<file path="config.mk">
export PLATFORM = asap7
export DESIGN_NAME = ddr_dqs_rcvr_en_seq
export DESIGN_NICKNAME = d
export VERILOG_FILES = /design/src/rtl/ddr_dqs_rcvr_en_seq.sv
export SDC_FILE = /design/constraint.sdc
export NUM_CORES = 1
export LEC_CHECK = 0
export BUFFER_PORTS_ARGS = -buffer_cell BUFx4_ASAP7_75t_R
export CAP_MARGIN = 20
export CORE_ASPECT_RATIO = 0.7
export CORE_MARGIN = 1.5
export CORE_UTILIZATION = 45
export CORNER = BC
export CTS_CLUSTER_DIAMETER = 15
export CTS_CLUSTER_SIZE = 30
export DETAILED_ROUTE_END_ITERATION = 12
export GPL_ROUTABILITY_DRIVEN = 0
export PLACE_DENSITY_LB_ADDON = 0.25
export SYNTH_ARGS = -nofsm -noshare
export SYNTH_HDL_FRONTEND = slang
export SYNTH_SLANG_ARGS = --single-unit
</file>
<file path="constraint.sdc">
# times in ps, capacitances in fF
create_clock -name i_clk -period 214 [get_ports i_clk]
set_input_delay 32.1 -clock i_clk [delete_from_list [all_inputs] [get_ports i_clk]]
set_output_delay 32.1 -clock i_clk [all_outputs]
set_load 0.5 [all_outputs]
</file>
<file path="src/rtl/ddr_dqs_rcvr_en_seq.sv">
// Multi-channel DQS receiver enable sequencer.
// Each channel runs an IDLE -> WARM -> ACTIVE -> HOLD sequence so that the
// analog receiver is enabled early enough to settle (warm-up) and stays enabled
// through the read postamble (hold-off). A software override forces every
// channel's outputs for bring-up and calibration.
//
// Interface: i_ie is a level request per channel, not a handshake. While it is
// high the channel is, or is heading to, ACTIVE. o_rdy marks the cycles where
// DQS capture is valid. All per-channel outputs come straight from flops.
module ddr_dqs_rcvr_en_seq #(
  parameter int NUM_CH = 2,
  parameter int CNT_W  = 6
) (
  input  logic                i_clk,
  input  logic                i_rst_n,
  input  logic [NUM_CH-1:0]   i_ie,
  input  logic                i_sw_ovr,
  input  logic                i_sw_en,
  input  logic                i_edge_det_byp,
  input  logic [CNT_W-1:0]    i_warmup_cnt,
  input  logic [CNT_W-1:0]    i_hold_cnt,
  output logic [NUM_CH-1:0]   o_rcvr_ena,
  output logic [NUM_CH-1:0]   o_edge_det_ena,
  output logic [NUM_CH-1:0]   o_rdy,
  output logic                o_busy,
  output logic [2*NUM_CH-1:0] o_dbg_state
);

  typedef enum logic [1:0] {
    ST_IDLE   = 2'd0,
    ST_WARM   = 2'd1,
    ST_ACTIVE = 2'd2,
    ST_HOLD   = 2'd3
  } state_t;

  state_t            state_q [NUM_CH];
  state_t            state_d [NUM_CH];
  logic [CNT_W-1:0]  cnt_q   [NUM_CH];
  logic [CNT_W-1:0]  cnt_d   [NUM_CH];
  logic [NUM_CH-1:0] rcvr_ena_d;
  logic [NUM_CH-1:0] edge_det_ena_d;
  logic [NUM_CH-1:0] rdy_d;
  logic              ovr_q;
  logic              hold_idle;

  // The FSMs stay parked in IDLE during override and for the first cycle after
  // it is released, so the outputs show one clean IDLE cycle before any new
  // warm-up starts.
  assign hold_idle = i_sw_ovr | ovr_q;

  // Next-state, counter update and output decode from the next state
  always_comb begin
    rcvr_ena_d     = '0;
    edge_det_ena_d = '0;
    rdy_d          = '0;
    for (int c = 0; c < NUM_CH; c++) begin
      state_d[c] = state_q[c];
      cnt_d[c]   = cnt_q[c];
      if (hold_idle) begin
        state_d[c] = ST_IDLE;
        cnt_d[c]   = '0;
      end else begin
        case (state_q[c])
          ST_IDLE: begin
            if (i_ie[c]) begin
              if (i_warmup_cnt != '0) begin
                state_d[c] = ST_WARM;
                cnt_d[c]   = i_warmup_cnt;
              end else begin
                state_d[c] = ST_ACTIVE;
              end
            end
          end
          ST_WARM: begin
            if (!i_ie[c]) begin
              state_d[c] = ST_IDLE;
              cnt_d[c]   = '0;
            end else if (cnt_q[c] <= CNT_W'(1)) begin
              state_d[c] = ST_ACTIVE;
              cnt_d[c]   = '0;
            end else begin
              cnt_d[c] = cnt_q[c] - CNT_W'(1);
            end
          end
          ST_ACTIVE: begin
            if (!i_ie[c]) begin
              if (i_hold_cnt != '0) begin
                state_d[c] = ST_HOLD;
                cnt_d[c]   = i_hold_cnt;
              end else begin
                state_d[c] = ST_IDLE;
              end
            end
          end
          ST_HOLD: begin
            if (i_ie[c]) begin
              state_d[c] = ST_ACTIVE;
              cnt_d[c]   = '0;
            end else if (cnt_q[c] <= CNT_W'(1)) begin
              state_d[c] = ST_IDLE;
              cnt_d[c]   = '0;
            end else begin
              cnt_d[c] = cnt_q[c] - CNT_W'(1);
            end
          end
          default: begin
            state_d[c] = ST_IDLE;
            cnt_d[c]   = '0;
          end
        endcase
      end

      case (state_d[c])
        ST_WARM: begin
          rcvr_ena_d[c]     = 1'b1;
          edge_det_ena_d[c] = i_edge_det_byp;
        end
        ST_ACTIVE: begin
          rcvr_ena_d[c]     = 1'b1;
          edge_det_ena_d[c] = 1'b1;
          rdy_d[c]          = 1'b1;
        end
        ST_HOLD: begin
          rcvr_ena_d[c]     = 1'b1;
          edge_det_ena_d[c] = 1'b1;
        end
        default: ;
      endcase
    end

    if (i_sw_ovr) begin
      rcvr_ena_d     = {NUM_CH{i_sw_en}};
      edge_det_ena_d = {NUM_CH{i_sw_en}};
      rdy_d          = {NUM_CH{i_sw_en}};
    end
  end

  // State, counter and output registers; reset clears outputs immediately
  always_ff @(posedge i_clk or negedge i_rst_n) begin
    if (!i_rst_n) begin
      for (int c = 0; c < NUM_CH; c++) begin
        state_q[c] <= ST_IDLE;
        cnt_q[c]   <= '0;
      end
      ovr_q          <= 1'b0;
      o_rcvr_ena     <= '0;
      o_edge_det_ena <= '0;
      o_rdy          <= '0;
    end else begin
      for (int c = 0; c < NUM_CH; c++) begin
        state_q[c] <= state_d[c];
        cnt_q[c]   <= cnt_d[c];
      end
      ovr_q          <= i_sw_ovr;
      o_rcvr_ena     <= rcvr_ena_d;
      o_edge_det_ena <= edge_det_ena_d;
      o_rdy          <= rdy_d;
    end
  end

  assign o_busy = |o_rcvr_ena;

  // Flatten per-channel state for debug visibility
  always_comb begin
    o_dbg_state = '0;
    for (int c = 0; c < NUM_CH; c++) begin
      o_dbg_state[2*c +: 2] = state_q[c];
    end
  end

endmodule

</file>
<file path="asap7_excerpts/config.mk">
# From asap7/config.mk (excerpt)
# The design's config.mk overrides what is set with ?=.
export DONT_USE_CELLS          = *x1p*_ASAP7* *xp*_ASAP7*
export DONT_USE_CELLS          += SDF* ICG*
export IO_PLACER_H             ?= M4
export IO_PLACER_V             ?= M5
export MIN_ROUTING_LAYER       ?= M2
export MIN_CLK_ROUTING_LAYER   ?= M4
export MAX_ROUTING_LAYER       ?= M7
</file>
<file path="asap7_excerpts/tech.lef">
# From asap7/lef/asap7_tech_1x_201209.lef (excerpt)
LAYER M2
  TYPE ROUTING ;
  DIRECTION HORIZONTAL ;
  WIDTH 0.018 ;
  PITCH 0.045 0.036 ;
END M2
LAYER M3
  TYPE ROUTING ;
  DIRECTION VERTICAL ;
  PITCH 0.036 ;
  WIDTH 0.018 ;
END M3
LAYER M4
  TYPE ROUTING ;
  DIRECTION HORIZONTAL ;
  PITCH 0.048 ;
  WIDTH 0.024 ;
END M4
LAYER M5
  TYPE ROUTING ;
  DIRECTION VERTICAL ;
  PITCH 0.048 ;
  WIDTH 0.024 ;
END M5
LAYER M6
  TYPE ROUTING ;
  DIRECTION HORIZONTAL ;
  PITCH 0.064 ;
  WIDTH 0.032 ;
END M6
LAYER M7
  TYPE ROUTING ;
  DIRECTION VERTICAL ;
  PITCH 0.064 ;
  WIDTH 0.032 ;
  TYPE ROUTING ;
  DIRECTION VERTICAL ;
END M7
# From asap7/lef/asap7sc7p5t_28_R_1x_220121a.lef (excerpt)
SITE asap7sc7p5t
  CLASS CORE ;
  SIZE 0.054 BY 0.270 ;
END asap7sc7p5t
</file>
<file path="asap7_excerpts/setRC.tcl">
# From asap7/setRC.tcl (excerpt)
# Resistance in kohm and capacitance in fF, per um of wire. Final timing uses extracted values instead.
set_layer_rc -layer M2 -resistance 4.62311E-02 -capacitance 1.84542E-01
set_layer_rc -layer M3 -resistance 3.63251E-02 -capacitance 1.53955E-01
set_layer_rc -layer M4 -resistance 2.03083E-02 -capacitance 1.89434E-01
set_layer_rc -layer M5 -resistance 1.93005E-02 -capacitance 1.71593E-01
set_layer_rc -layer M6 -resistance 1.18619E-02 -capacitance 1.76146E-01
set_layer_rc -layer M7 -resistance 1.25311E-02 -capacitance 1.47030E-01
set_wire_rc -signal -resistance 3.23151E-02 -capacitance 1.73323E-01
set_wire_rc -clock -resistance 5.13971E-02 -capacitance 1.44549E-01
</file>
<file path="asap7_excerpts/cells.lib">
/* Excerpt of the cell library that the flow read, with its values unchanged. Cells: for some kinds
   of gate, the type with the most instances after synthesis of run 1. Some cells of the worst setup
   path after layout of run 1 are included. Delay tables are given for some arcs of that path. Where
   several tables fit an arc's edges, the slowest sets its delay; tables that set no delay on this
   path are left out. Further tables are examples, with their first few index points only. Units and
   nominal conditions, the same in each file, are given once. Everything else is left out. */
/* asap7/lib/NLDM/asap7sc7p5t_AO_RVT_FF_nldm_211120.lib.gz */
library (asap7sc7p5t_AO_RVT_FF_nldm_211120) {
  delay_model : table_lookup;
  capacitive_load_unit (1,ff);
  leakage_power_unit : "1pW";
  time_unit : "1ps";
  voltage_unit : "1V";
  nom_temperature : 0;
  nom_voltage : 0.77;
  operating_conditions (PVT_0P77V_0C) {
    process : 1;
    temperature : 0;
    voltage : 0.77;
  }
  lu_table_template (delay_template_7x7_x1) {
    variable_1 : input_net_transition;
    variable_2 : total_output_net_capacitance;
  }
  power_lut_template (power_template_7x7_x1) {
    variable_1 : input_transition_time;
    variable_2 : total_output_net_capacitance;
  }
  cell (AO221x2_ASAP7_75t_R) {
    area : 0.16038;
    pin (Y) {
      direction : output;
      function : "(A1 * A2) + (B1 * B2) + (C)";
      max_capacitance : 92.16;
      timing () {
        related_pin : "B2";
        timing_sense : positive_unate;
        timing_type : combinational;
        when : "(A1 * !A2 * B1 * !C)";
        cell_fall (delay_template_7x7_x1) {
          index_1 ("5, 10, 20, 40, 80, 160, 320");
          index_2 ("1.44, 2.88, 5.76, 11.52, 23.04, 46.08, 92.16");
          values ( \
            "24.1876, 27.1272, 31.8806, 39.8025, 53.9665, 81.0077, 134.542", \
            "25.4126, 28.367, 33.12, 41.0448, 55.216, 82.247, 135.785", \
            "28.2397, 31.187, 35.9314, 43.868, 58.0465, 85.0931, 138.622", \
            "33.9003, 36.8572, 41.585, 49.5211, 63.7143, 90.7342, 144.353", \
            "42.2404, 45.3207, 50.1803, 58.2636, 72.586, 99.7102, 153.246", \
            "53.7789, 57.053, 62.128, 70.3472, 84.5043, 111.844, 165.503", \
            "70.048, 73.7314, 79.2497, 87.8162, 102.209, 129.264, 182.847" \
          );
        }
      }
    }
    pin (A1) {
      direction : input;
      capacitance : 0.523944;
      rise_capacitance : 0.516695;
      fall_capacitance : 0.523944;
    }
    pin (A2) {
      direction : input;
      capacitance : 0.489429;
      rise_capacitance : 0.487333;
      fall_capacitance : 0.489429;
    }
    pin (B1) {
      direction : input;
      capacitance : 0.570629;
      rise_capacitance : 0.570541;
      fall_capacitance : 0.570629;
    }
    pin (B2) {
      direction : input;
      capacitance : 0.537131;
      rise_capacitance : 0.537131;
      fall_capacitance : 0.532441;
    }
    pin (C) {
      direction : input;
      capacitance : 0.533998;
      rise_capacitance : 0.526702;
      fall_capacitance : 0.533998;
    }
  }
  cell (AO32x1_ASAP7_75t_R) {
    area : 0.11664;
    leakage_power () {
      value : 81.0493;
    }
    pin (Y) {
      direction : output;
      function : "(A1 * A2 * A3) + (B1 * B2)";
      max_capacitance : 46.08;
      internal_power () {
        related_pin : "B2";
        when : "(!A1 * !A2 * !A3 * B1)";
        rise_power (power_template_7x7_x1) {
          index_1 ("5, 10");
          index_2 ("0.72, 1.44, 2.88");
          values ( \
            "0.130127, 0.134861, 0.140233", \
            "0.126424, 0.130827, 0.136158" \
          );
        }
      }
    }
    pin (A1) {
      direction : input;
      capacitance : 0.555933;
      rise_capacitance : 0.551033;
      fall_capacitance : 0.555933;
    }
    pin (A2) {
      direction : input;
      capacitance : 0.469737;
      rise_capacitance : 0.469737;
      fall_capacitance : 0.466388;
    }
    pin (A3) {
      direction : input;
      capacitance : 0.517448;
      rise_capacitance : 0.517448;
      fall_capacitance : 0.513832;
    }
    pin (B1) {
      direction : input;
      capacitance : 0.485909;
      rise_capacitance : 0.485159;
      fall_capacitance : 0.485909;
    }
    pin (B2) {
      direction : input;
      capacitance : 0.443089;
      rise_capacitance : 0.443089;
      fall_capacitance : 0.437955;
    }
  }
}
/* asap7/lib/NLDM/asap7sc7p5t_INVBUF_RVT_FF_nldm_220122.lib.gz */
library (asap7sc7p5t_INVBUF_RVT_FF_nldm_211120) {
  cell (INVx1_ASAP7_75t_R) {
    area : 0.04374;
    leakage_power () {
      value : 32.6162;
    }
    pin (Y) {
      direction : output;
      function : "!A";
      max_capacitance : 46.08;
    }
    pin (A) {
      direction : input;
      capacitance : 0.683716;
      rise_capacitance : 0.683678;
      fall_capacitance : 0.683716;
    }
  }
}
/* asap7/lib/NLDM/asap7sc7p5t_OA_RVT_FF_nldm_211120.lib.gz */
library (asap7sc7p5t_OA_RVT_FF_nldm_211120) {
  cell (OA21x2_ASAP7_75t_R) {
    area : 0.10206;
    leakage_power () {
      value : 118.393;
    }
    pin (Y) {
      direction : output;
      function : "(A1 * B) + (A2 * B)";
      max_capacitance : 92.16;
    }
    pin (A1) {
      direction : input;
      capacitance : 0.618357;
      rise_capacitance : 0.61012;
      fall_capacitance : 0.618357;
    }
    pin (A2) {
      direction : input;
      capacitance : 0.64849;
      rise_capacitance : 0.64849;
      fall_capacitance : 0.648421;
    }
    pin (B) {
      direction : input;
      capacitance : 0.636321;
      rise_capacitance : 0.636321;
      fall_capacitance : 0.629252;
    }
  }
}
/* asap7/lib/NLDM/asap7sc7p5t_SIMPLE_RVT_FF_nldm_211120.lib.gz */
library (asap7sc7p5t_SIMPLE_RVT_FF_nldm_250407) {
  lu_table_template (delay_template_7x7) {
    variable_1 : input_net_transition;
    variable_2 : total_output_net_capacitance;
  }
  cell (NOR2x1_ASAP7_75t_R) {
    area : 0.08748;
    pin (Y) {
      direction : output;
      function : "(!A * !B)";
      max_capacitance : 46.08;
      timing () {
        related_pin : "B";
        timing_sense : negative_unate;
        timing_type : combinational;
        cell_fall (delay_template_7x7) {
          index_1 ("5, 10, 20, 40, 80, 160, 320");
          index_2 ("0.72, 1.44, 2.88, 5.76, 11.52, 23.04, 46.08");
          values ( \
            "5.76459, 7.58798, 11.061, 17.8188, 31.1867, 57.8425, 111.108", \
            "7.09374, 9.07232, 12.5792, 19.3799, 32.7821, 59.4597, 112.744", \
            "8.81029, 11.4265, 15.6103, 22.5113, 35.9617, 62.696, 115.993", \
            "11.1162, 14.5169, 20.0074, 28.5541, 42.3803, 69.1332, 122.453", \
            "14.1667, 18.6409, 25.8586, 37.1815, 54.4579, 82.1005, 135.469", \
            "18.2503, 24.149, 33.5791, 48.4299, 71.3225, 106.142, 161.47", \
            "23.5388, 31.4111, 43.8414, 63.4648, 93.5587, 139.744, 209.659" \
          );
        }
      }
    }
    pin (A) {
      direction : input;
      capacitance : 1.08944;
      rise_capacitance : 1.05275;
      fall_capacitance : 1.08944;
    }
    pin (B) {
      direction : input;
      capacitance : 1.10419;
      rise_capacitance : 1.10419;
      fall_capacitance : 1.10223;
    }
  }
  cell (OR2x2_ASAP7_75t_R) {
    area : 0.08748;
    cell_leakage_power : 106.799;
    leakage_power () {
      value : 106.799;
    }
    pin (Y) {
      direction : output;
      function : "(A) + (B)";
      max_capacitance : 92.16;
    }
    pin (A) {
      direction : input;
      capacitance : 0.574119;
      rise_capacitance : 0.561511;
      fall_capacitance : 0.574119;
    }
    pin (B) {
      direction : input;
      capacitance : 0.572042;
      rise_capacitance : 0.572042;
      fall_capacitance : 0.571471;
    }
  }
}
/* asap7/lib/NLDM/asap7sc7p5t_SEQ_RVT_FF_nldm_220123.lib */
library (asap7sc7p5t_SEQ_RVT_FF_nldm_220123) {
  power_lut_template (passive_power_template_7x1) {
    variable_1 : input_transition_time;
  }
  cell (DFFASRHQNx1_ASAP7_75t_R) {
    area : 0.37908;
    leakage_power () {
      value : 190.671;
    }
    pin (QN) {
      direction : output;
      function : "IQN";
      max_capacitance : 46.08;
    }
    pin (CLK) {
      direction : input;
      capacitance : 0.503152;
      rise_capacitance : 0.503152;
      fall_capacitance : 0.502958;
      internal_power () {
        when : "(!D * !RESETN * !SETN * !QN)";
        rise_power (passive_power_template_7x1) {
          index_1 ("5, 10");
          values ( \
            "0.3345, 0.32966" \
          );
        }
      }
    }
    pin (D) {
      direction : input;
      capacitance : 0.623429;
      rise_capacitance : 0.623429;
      fall_capacitance : 0.620511;
    }
    pin (RESETN) {
      direction : input;
      capacitance : 0.802909;
      rise_capacitance : 0.802909;
      fall_capacitance : 0.800303;
    }
    pin (SETN) {
      direction : input;
      capacitance : 1.16446;
      rise_capacitance : 1.16211;
      fall_capacitance : 1.16446;
    }
    ff (IQN,IQNN) {
      clear : "!SETN";
      clocked_on : "CLK";
      next_state : "!D";
      preset : "!RESETN";
    }
  }
}
</file>
Use of the excerpt's cells after synthesis of run 1 --
Instances and area:
- INVx1 | count 27, area of all instances 1.181 um^2
- DFFASRHQNx1 | count 23, area of all instances 8.719 um^2
- OR2x2 | count 16, area of all instances 1.400 um^2
- AO32x1 | count 13, area of all instances 1.516 um^2
- OA21x2 | count 12, area of all instances 1.225 um^2
- NOR2x1 | count 5, area of all instances 0.437 um^2
- AO221x2 | count 4, area of all instances 0.642 um^2
- types not in the excerpt (22) | count 75, area of all instances 8.384 um^2
- total | count 175, area of all instances 23.503 um^2

Worst setup path after layout of run 1, arc by arc --
Loads are pin plus wire capacitance. Wire resistance can move a delay away from a plain table lookup.
Launch: path kind register -> register, clock arrival at the launching flip-flop 36.0 ps
Arcs:
- DFFASRHQNx1 | arc CLK -> QN, edge in and out rise -> rise, wire delay to the input 0.0 ps, input slew 28.4 ps, fanout 5, output load 4.38 fF, cell delay 57.0 ps, arrival at the output 92.9 ps
- AND5x1 | arc C -> Y, edge in and out rise -> rise, wire delay to the input 0.4 ps, input slew 37.4 ps, fanout 2, output load 2.68 fF, cell delay 38.3 ps, arrival at the output 131.6 ps
- NOR2x1 | arc B -> Y, edge in and out rise -> fall, wire delay to the input 0.3 ps, input slew 23.7 ps, fanout 4, output load 3.20 fF, cell delay 17.1 ps, arrival at the output 149.1 ps
- AO21x1 | arc B -> Y, edge in and out fall -> fall, wire delay to the input 0.1 ps, input slew 23.4 ps, fanout 2, output load 1.77 fF, cell delay 21.8 ps, arrival at the output 171.0 ps
- AO22x1 | arc B1 -> Y, edge in and out fall -> fall, wire delay to the input 0.1 ps, input slew 12.7 ps, fanout 3, output load 1.87 fF, cell delay 23.7 ps, arrival at the output 194.8 ps
- AO221x2 | arc B2 -> Y, edge in and out fall -> fall, wire delay to the input 0.1 ps, input slew 14.0 ps, fanout 1, output load 0.73 fF, cell delay 25.1 ps, arrival at the output 219.9 ps
End of the path: arrival time 220.0 ps, data required time 247.6 ps, slack 27.6 ps

==> results.md, run 1 <==
- Status: finished, final reports clean
- Drt total wl: 480 microns
- Worst reg-to-reg path cell count: 5
- Pwr Density: 10600 mW/mm^2
- Setup WS post-layout: 27.6 ps
- Hpwl dp: 393 microns
- CP startpoint: cnt_q[3]
- Clock-pin slew on the worst setup and hold paths: 28 ps
- Synth unique cells: 29
- Worst r2r src: cnt_q[3]
- Peak supply drop: 3900 uV
- Core ar.: 48.7 sq um
- Leak: 0.0160 uW
- Max-cap violations: 0
- Starting DRC count in detailed routing: 61
- NumNets Final: 251
- Most frequent cell after synthesis: INVx1
- Clock Sinks: 23
- Slew margin rel.: 84.1%
- Post_cts resized: 0
- Final hold viol count: 0
- Dpl ws: 22.0 ps
- Mapped Cells: 175
- Final count of negative-setup-slack endpoints: 0
- CTS root buf: BUFx2
- Total grt overflow: 0
- Synth Register Bits: 23
- CP startpoint kind: register
- Die Footprint: 105 sq um
- Worst-Margin Slew: 50.9 ps
- Setup TNS: 0 ps
- Drt via density: 6.69
- H-Tree Depth: 1
- Iteration count of the initial detailed-routing pass: 4
- RSZ-0062 raised after global routing: false
- Critical path endpoint: o_rcvr_ena[1]
- Fraction of layout instances using a drive strength above 1: 41.1%
- Largest area contributor in the netlist: DFFASRHQNx1
- Fillers: 265
- Yosys top cell area share: 37.1%
- Max FO, Critical Path: 5
- Minimum clock period: 186 ps
- Area grow syn2layout: 23.2%
- All-layer global routing usage: 5.72%
- Largest net degree at the start of global routing: 24
- Worst setup EP type: register
- ANT nets after route: 0
- FMAX: 5360 MHz
- Clock Skew: 2.93 ps
- Async set-reset flop share out of synthesis: 100%
- R2r endpoint: o_rcvr_ena[1]
- Initial core utilization: 48.3%
- HP Class: input port to async pin
- CTS tree: built
- First-pass GRT wire length: 787 microns
- Top cells by area, synth: DFFASRHQNx1 37%, XNOR2x2 6.8%, AO32x1 6.5%, OR2x2 6.0%, OA21x2 5.2%
- Via count: 1826
- Post-DR wirelength/cell: 1.76 microns
- Reg2Reg Setup Slack: 28 ps
- Skew-Pair Late Insertion Delay: 36 ps
- Sequential share of the synthesized area: 37.1%
- Post-Synthesis Mean Instance Area: 0.134 sq um
- Num CTS Buffers: 3
- Die W: 11.6 microns
- Max clock buf depth: 2
- Crit path DAT: 220 ps
- # IOs: 30
- Most frequently used flop master after synthesis: DFFASRHQNx1
- Fin crit share: 87.1%
- Synth Cell Area: 23.5 sq um
- Site Rows: 21
- Crit path kind: register to register
- Critical Path RT: 248 ps
- Synth warn: 1
- IO Port Bufs: 29
- Antenna Cells: 0
- Synth cell count leaders: 27 x INVx1, 23 x DFFASRHQNx1, 16 x OR2x2
- Fin. max-slew vios: 0
- Remaining DRCs: 0
- Vias in the first global route: 1657
- Die Y: 9.05 microns
## how the worst min path moves through the flow
| stage | startpoint | to | slack (ps) | cells after the start |
|---|---|---|---|---|
| final | i_rst_n | cnt_q[1] | 7 | 2 |
| after global placement | i_rst_n | cnt_q[0] | 41 | 1 |
| after floorplan | i_rst_n | cnt_q[0] | 15 | 0 |
| after global routing | i_rst_n | cnt_q[1] | 7 | 2 |
| after CTS | i_rst_n | cnt_q[1] | 8 | 2 |
| after detailed placement | i_rst_n | cnt_q[1] | 39 | 1 |
## metrics by stage
step / instance area [sq um] / instances / hold slack (ps) / total power, uW / utilization, %
after global placement: 28.5 / 267 / 40.7 / 237 / 58.6
final: 29.0 / 273 / 6.91 / 306 / 59.5
after floorplan: 24.5 / 197 / 15.2 / 202 / -
after detailed placement: 28.5 / 267 / 38.8 / 236 / 58.6
after global routing: 29.0 / 273 / 6.78 / 318 / 59.5
after CTS: 29.0 / 273 / 8.29 / 310 / 59.5
## cell usage in the layout, fill, tap and decap left out, drive strengths merged
cell       count
AND2          10
AND3           5
AND4           1
AND5           2
AO21          13
AO22           4
AO221          9
AO32          13
AOI21          1
AOI22          2
BUF           39
DFFASRHQN     23
INV           27
NAND2          5
NOR2           5
NOR3           1
OA21          12
OA211          2
OAI21          4
OR2           16
OR3            1
OR4            3
TIEHI         23
XNOR2         10
## power breakdown
part | total (uW) | switching [uW] | internal (uW)
Combinational | 114 | 48.7 | 65.2
Sequential | 120 | 7.30 | 113
Clock | 72.2 | 47.1 | 25.1
## metal layers
| layer | vias up | wire (microns) | GRT usage [%] |
|---|---|---|---|
| M5 | 0 | 23 | 1.72 |
| M1 | 713 | - | - |
| M6 | 0 | 0 | 0 |
| M4 | 25 | 49 | 2.16 |
| M3 | 123 | 214 | 10.4 |
| M2 | 965 | 192 | 13.7 |
| M7 | - | 0 | 0 |
## layout make-up
class | count | area (sq um) | share of cell area, %
sequential | 23 | 8.72 | 30.1
timing repair buffer | 35 | 3.46 | 11.9
inverter | 27 | 1.18 | 4.08
multi-input combinational | 119 | 13.1 | 45.2
tap | 42 | 1.22 | 4.23
tie | 23 | 1.01 | 3.47
clock buffer | 4 | 0.292 | 1.01
## critical path: stages (launching register included)
cell         delay (ps)
DFFASRHQNx1          57
AND5x1               38
NOR2x1               17
AO21x1               22
AO22x1               24
AO221x2              25
## state kept, by name (all words and copies together), names as in the netlist
name / count
cnt_q: 12
o_dbg_state: 4
o_edge_det_ena: 2
o_rcvr_ena: 2
o_rdy: 2
ovr_q: 1
## logic make-up after synthesis
family,count (synthesis),synth area share [%]
AOI/OAI and AO/OA,60,29.3
DFF,23,37.1
buffers and inverters,32,7.07
xor gates and xnor gates,10,6.82
and+or+nand+nor,49,19.5
other,1,0.186
## timing repair
item,CTS,global route
hold endpoints to repair,8,0
hold buffers,2,0
setup buffers,0,0
Power figures use the tool's default switching activity.
==> run 2, diff against run 1 <==
--- a/config.mk
+++ b/config.mk
@@ -5,8 +5,9 @@
 export SDC_FILE = /design/constraint.sdc
 export NUM_CORES = 1
 export LEC_CHECK = 0
-export BUFFER_PORTS_ARGS = -buffer_cell BUFx4_ASAP7_75t_R
 export CAP_MARGIN = 20
+export CELL_PAD_IN_SITES_DETAIL_PLACEMENT = 1
+export CELL_PAD_IN_SITES_GLOBAL_PLACEMENT = 1
 export CORE_ASPECT_RATIO = 0.7
 export CORE_MARGIN = 1.5
 export CORE_UTILIZATION = 45
@@ -14,8 +15,10 @@
 export CTS_CLUSTER_DIAMETER = 15
 export CTS_CLUSTER_SIZE = 30
 export DETAILED_ROUTE_END_ITERATION = 12
+export DONT_BUFFER_PORTS = 1
 export GPL_ROUTABILITY_DRIVEN = 0
 export PLACE_DENSITY_LB_ADDON = 0.25
+export SLEW_MARGIN = 25
 export SYNTH_ARGS = -nofsm -noshare
 export SYNTH_HDL_FRONTEND = slang
 export SYNTH_SLANG_ARGS = --single-unit
==> results.md, run 2 (synthesis gave the netlist of run 1 again) <==
- Skew-Pair Late Insertion Delay: 36 ps
- Hold Slack: -0.00920 ps
- Crit path kind: register to register
- Worst r2r src: cnt_q[3]
- Max FO, Critical Path: 5
- HP Class: input port to async pin
- Commonest non-fill, non-tap cell in the layout: INVx1
- Die W: 11.6 microns
- Post-DR wirelength/cell: 2.17 microns
- Fin. max-slew vios: 0
- All-layer global routing usage: 6.28%
- RSZ-0062 raised after global routing: false
- Crit-path cells: AND5x1, NOR2x1, AO21x1, AO22x1, AO221x2
- ANT nets after route: 0
- Reg with most FFs: cnt_q
- Num CTS Buffers: 3
- CTS tree: built
- IO Port Bufs: 0
- Starting DRC count in detailed routing: 78
- CTS root buf: BUFx2
- # IOs: 30
- Antenna Cells: 0
- Top delay family on crit path: compound AO/OA/AOI/OAI gates
- Leak: 0.0138 uW
- Peak supply drop: 4490 uV
- Worst reg-to-reg path cell count: 5
- Failing checks: hold timing
- Fraction of layout instances using a drive strength above 1: 33.3%
- M3 Use GR: 12.4%
- Site Rows: 21
- Drt total wl: 535 microns
- Largest register FFs: 12
- Post_cts resized: 0
- Hold_buf cts: 4
- Reg2Reg Setup Slack: 26 ps
- Core ar.: 48.7 sq um
- CP max-delay cell: DFFASRHQNx1
- Final count of negative-setup-slack endpoints: 0
- Max-cap violations: 0
- GR Util M2: 13.2%
- NumNets Final: 224
- Critical Path RT: 249 ps
- Most frequent cells in the layout: 27 x INVx1, 23 x DFFASRHQNx1, 23 x TIEHIx1, 16 x OR2x2
- CP startpoint kind: register
- Minimum clock period: 188 ps
- Setup TNS: 0 ps
- Worst setup EP type: register
- Post-CTS Setup Bufs: 0
- Area grow syn2layout: 11.2%
- Initial core utilization: 48.3%
- Max stage delay on crit path: 58 ps
- Via count: 1752
- Dpl ws: 30.8 ps
- Die Footprint: 105 sq um
- Vias in the first global route: 1707
- Busiest grt layer: M2
- Worst-Margin Slew: 77.5 ps
- Fin crit share: 87.7%
- H-Tree Depth: 1
- Clock Skew: 3.45 ps
- Bufs and invs on worst path: 0
- Max clock buf depth: 2
- Pwr Density: 10900 mW/mm^2
- FMAX: 5330 MHz
- Largest net degree at the start of global routing: 24
- Iteration count of the initial detailed-routing pass: 3
- Clock Sinks: 23
- Final hold viol count: 1
- Setup WS post-layout: 26.3 ps
- CP startpoint: cnt_q[3]
- Remaining DRCs: 0
- Status: finished with violations
- Total grt overflow: 0
- Crit path DAT: 223 ps
- Die Y: 9.05 microns
- M4 usage: 2.58%
- Drt via density: 7.12
- Slew margin rel.: 75.8%
- First-pass GRT wire length: 852 microns
- R2r endpoint: o_rcvr_ena[1]
- Clock-pin slew on the worst setup and hold paths: 29 ps
- Hpwl dp: 433 microns
## run 2: changes by cell type in the layout (fill, tap and decap cells not counted)
cell,before,now
BUFx4,29,0
BUFx2,6,8
## run 2: how the worst max path moves through the flow
| stage | depth (start not counted) | to | slack (ps) |
|---|---|---|---|
| after floorplan | 6 | o_edge_det_ena[1] | 37 |
| after global placement | 5 | o_rcvr_ena[1] | 35 |
| after detailed placement | 5 | o_rcvr_ena[1] | 31 |
| after CTS | 5 | cnt_q[4] | 29 |
| after global routing | 5 | o_rcvr_ena[1] | 22 |
| final | 5 | o_rcvr_ena[1] | 26 |
## run 2: per-layer routing
metal / vias to the layer above / wire length, microns
M1: 659 / -
M2: 953 / 197
M3: 114 / 241
M4: 26 / 55
M5: 0 / 41
M6: 0 / 0
M7: - / 0
## run 2: per-stage QoR
| step | total power [uW] | util (%) | instance area (sq um) | instances | hold slack (ps) |
|---|---|---|---|---|---|
| detailed placement | 210 | 52.5 | 25.6 | 238 | 15.7 |
| global route | 295 | 53.7 | 26.1 | 246 | 0.288 |
| global placement | 208 | 52.5 | 25.6 | 238 | 15.7 |
| CTS | 288 | 53.7 | 26.1 | 246 | 0.521 |
| floorplan | 202 | - | 24.5 | 197 | 15.2 |
| finish | 286 | 53.7 | 26.1 | 246 | -0.00920 |
## run 2: layout make-up
| cell class | count | area (sq um) |
|---|---|---|
| Tap cell | 42 | 1.22 |
| Clock buffer | 4 | 0.292 |
| Tie cell | 23 | 1.01 |
| Multi-Input combinational cell | 119 | 13.1 |
| Fill cell | 344 | 22.5 |
| Timing Repair Buffer | 8 | 0.642 |
| Sequential cell | 23 | 8.72 |
| Inverter | 27 | 1.18 |
## run 2: power breakdown
part           internal, uW  switching, uW
clock network          25.1           49.5
registers               113           7.74
logic                  48.9           41.8
total                   187           98.9
==> run 3, diff against run 2 <==
--- a/config.mk
+++ b/config.mk
@@ -12,6 +12,7 @@
 export CORE_MARGIN = 1.5
 export CORE_UTILIZATION = 45
 export CORNER = BC
+export CTS_BUF_LIST = BUFx4_ASAP7_75t_R
 export CTS_CLUSTER_DIAMETER = 15
 export CTS_CLUSTER_SIZE = 30
 export DETAILED_ROUTE_END_ITERATION = 12
==> constraint.sdc (replaced) <==
# times in ps, capacitances in fF
create_clock -name i_clk -period 193 [get_ports i_clk]
set_input_delay 28.95 -clock i_clk [delete_from_list [all_inputs] [get_ports i_clk]]
set_output_delay 28.95 -clock i_clk [all_outputs]
set_load 0.5 [all_outputs]
==> results.md, run 3 (synthesis gave the netlist of run 1 again) <==
- Fraction of layout instances using a drive strength above 1: 35.5%
- Max FO, Critical Path: 6
- Area grow syn2layout: 14.2%
- CTS root buf: BUFx4
- Worst r2r src: cnt_q[1]
- Vias in the first global route: 1737
- Via count: 1763
- Setup WS post-layout: 10.9 ps
- Starting DRC count in detailed routing: 41
- Max clock buf depth: 2
- Reg with most FFs: cnt_q
- Pwr Density: 12800 mW/mm^2
- RSZ-0062 raised after global routing: false
- Worst setup EP type: register
- Placed Cells: 243
- Multi-input gate area: 13.1 sq um
- Max stage delay on crit path: 51 ps
- Critical Path RT: 230 ps
- Num CTS Buffers: 3
- Fillers: 350
- Post_cts resized: 0
- Worst hold path depth: 2
- Top delay family on crit path: simple AND/OR/NAND/NOR gates
- Final cell utilization of the core: 55.1%
- Combinational share of power: 31.0%
- Non-Filler Instances: 253
- Fin crit share: 94.4%
- Core ar.: 48.7 sq um
- Max-cap violations: 0
- Setup TNS: 0 ps
- Clock-pin slew on the worst setup and hold paths: 19 ps
- Leak: 0.0147 uW
- ANT nets after route: 0
- Bufs and invs on worst path: 0
- Final hold viol count: 0
- NumNets Final: 231
- Crit-path cells: AND5x1, NOR2x1, AND2x2, AO221x1, AO32x1
- Worst reg-to-reg path cell count: 5
- Skew-Pair Late Insertion Delay: 40 ps
- Clock Sinks: 23
- All-layer global routing usage: 6.44%
- H-Tree Depth: 1
- Final count of negative-setup-slack endpoints: 0
- CP max-delay cell: DFFASRHQNx1
- Clock Skew: 2.09 ps
- Largest net degree at the start of global routing: 24
- Site Rows: 21
- Iteration count of the initial detailed-routing pass: 4
- Storage cell area: 8.72 sq um
- Status: finished, final reports clean
- R2r endpoint: cnt_q[3]
- Most frequent cells in the layout: 27 x INVx1, 23 x DFFASRHQNx1, 23 x TIEHIx1, 16 x OR2x2
- Antenna Cells: 0
- Remaining DRCs: 0
- Hpwl dp: 446 microns
- CTS tree: built
- Fin. max-slew vios: 0
- Die Y: 9.05 microns
- Slew margin rel.: 76.1%
- Clock power share: 30.5%
- Largest register FFs: 12
- HP Class: input port to register
- Initial core utilization: 48.3%
- Peak supply drop: 5580 uV
- Minimum clock period: 182 ps
- Worst-Margin Slew: 76.6 ps
- Hold path start: i_edge_det_byp
- Total grt overflow: 0
- Die Footprint: 105 sq um
- IO Port Bufs: 0
- FMAX: 5490 MHz
- Reg2Reg Setup Slack: 11 ps
- CP startpoint kind: register
- Post-DR wirelength/cell: 2.16 microns
- Drt via density: 6.97
- Dpl ws: 13.5 ps
- Crit path kind: register to register
- Commonest non-fill, non-tap cell in the layout: INVx1
- # IOs: 30
- Drt total wl: 546 microns
- Sw power: 112 uW
- Crit path DAT: 219 ps
- Internal power: 232 uW
- Flop pwr share: 38.5%
- First-pass GRT wire length: 870 microns
- Die W: 11.6 microns
- Worst Hold Path EP: o_edge_det_ena[0]
- Switching share of power: 32.5%
-- run 3: how the worst max path moves through the flow --
stage / from / end / slack (ps) / cells past startpoint
after floorplan: cnt_q[3] / o_rcvr_ena[1] / 17 / 5
after global placement: cnt_q[1] / cnt_q[3] / 19 / 5
after detailed placement: cnt_q[1] / cnt_q[3] / 13 / 5
after CTS: cnt_q[1] / cnt_q[3] / 11 / 5
after global routing: cnt_q[1] / cnt_q[3] / 7 / 5
final: cnt_q[1] / cnt_q[3] / 11 / 5
-- run 3: area by class of cell --
| cell class | count | share of cell area (%) |
|---|---|---|
| multi-input combinational | 119 | 48.7 |
| timing repair buffer | 15 | 4.56 |
| tap | 42 | 4.56 |
| sequential | 23 | 32.5 |
| clock buffer | 4 | 1.52 |
| tie | 23 | 3.75 |
| inverter | 27 | 4.40 |
-- run 3: repair_timing --
item | 4_1_cts | 5_1_grt
setup buffers | 0 | 0
hold buffers | 6 | 0
hold endpoints to repair | 28 | 0
-- run 3: routing by layer --
layer	GRT usage, %	wire, microns	vias to the layer above
M2	13.1	196	958
M4	2.32	50	30
M5	2.50	38	0
M6	0	0	0
M7	0	0	-
M1	-	-	673
M3	13.5	260	102
-- run 3: power groups by stage --
| stage | clock [uW] | combinational, uW | sequential (uW) |
|---|---|---|---|
| CTS | 106 | 107 | 132 |
| floorplan | 0 | 87.7 | 136 |
| global placement | 0 | 97.9 | 136 |
| finish | 105 | 107 | 132 |
| detailed placement | 0 | 99.3 | 136 |
| global route | 110 | 112 | 133 |
-- run 3: per-stage QoR --
| stage | instance area, sq um | total power [uW] | hold WS [ps] |
|---|---|---|---|
| floorplan | 24.5 | 224 | 12.0 |
| global placement | 26.0 | 233 | 12.7 |
| detailed placement | 26.0 | 235 | 12.6 |
| CTS | 26.8 | 345 | 1.49 |
| global route | 26.8 | 354 | 1.18 |
| finish | 26.8 | 344 | 1.11 |
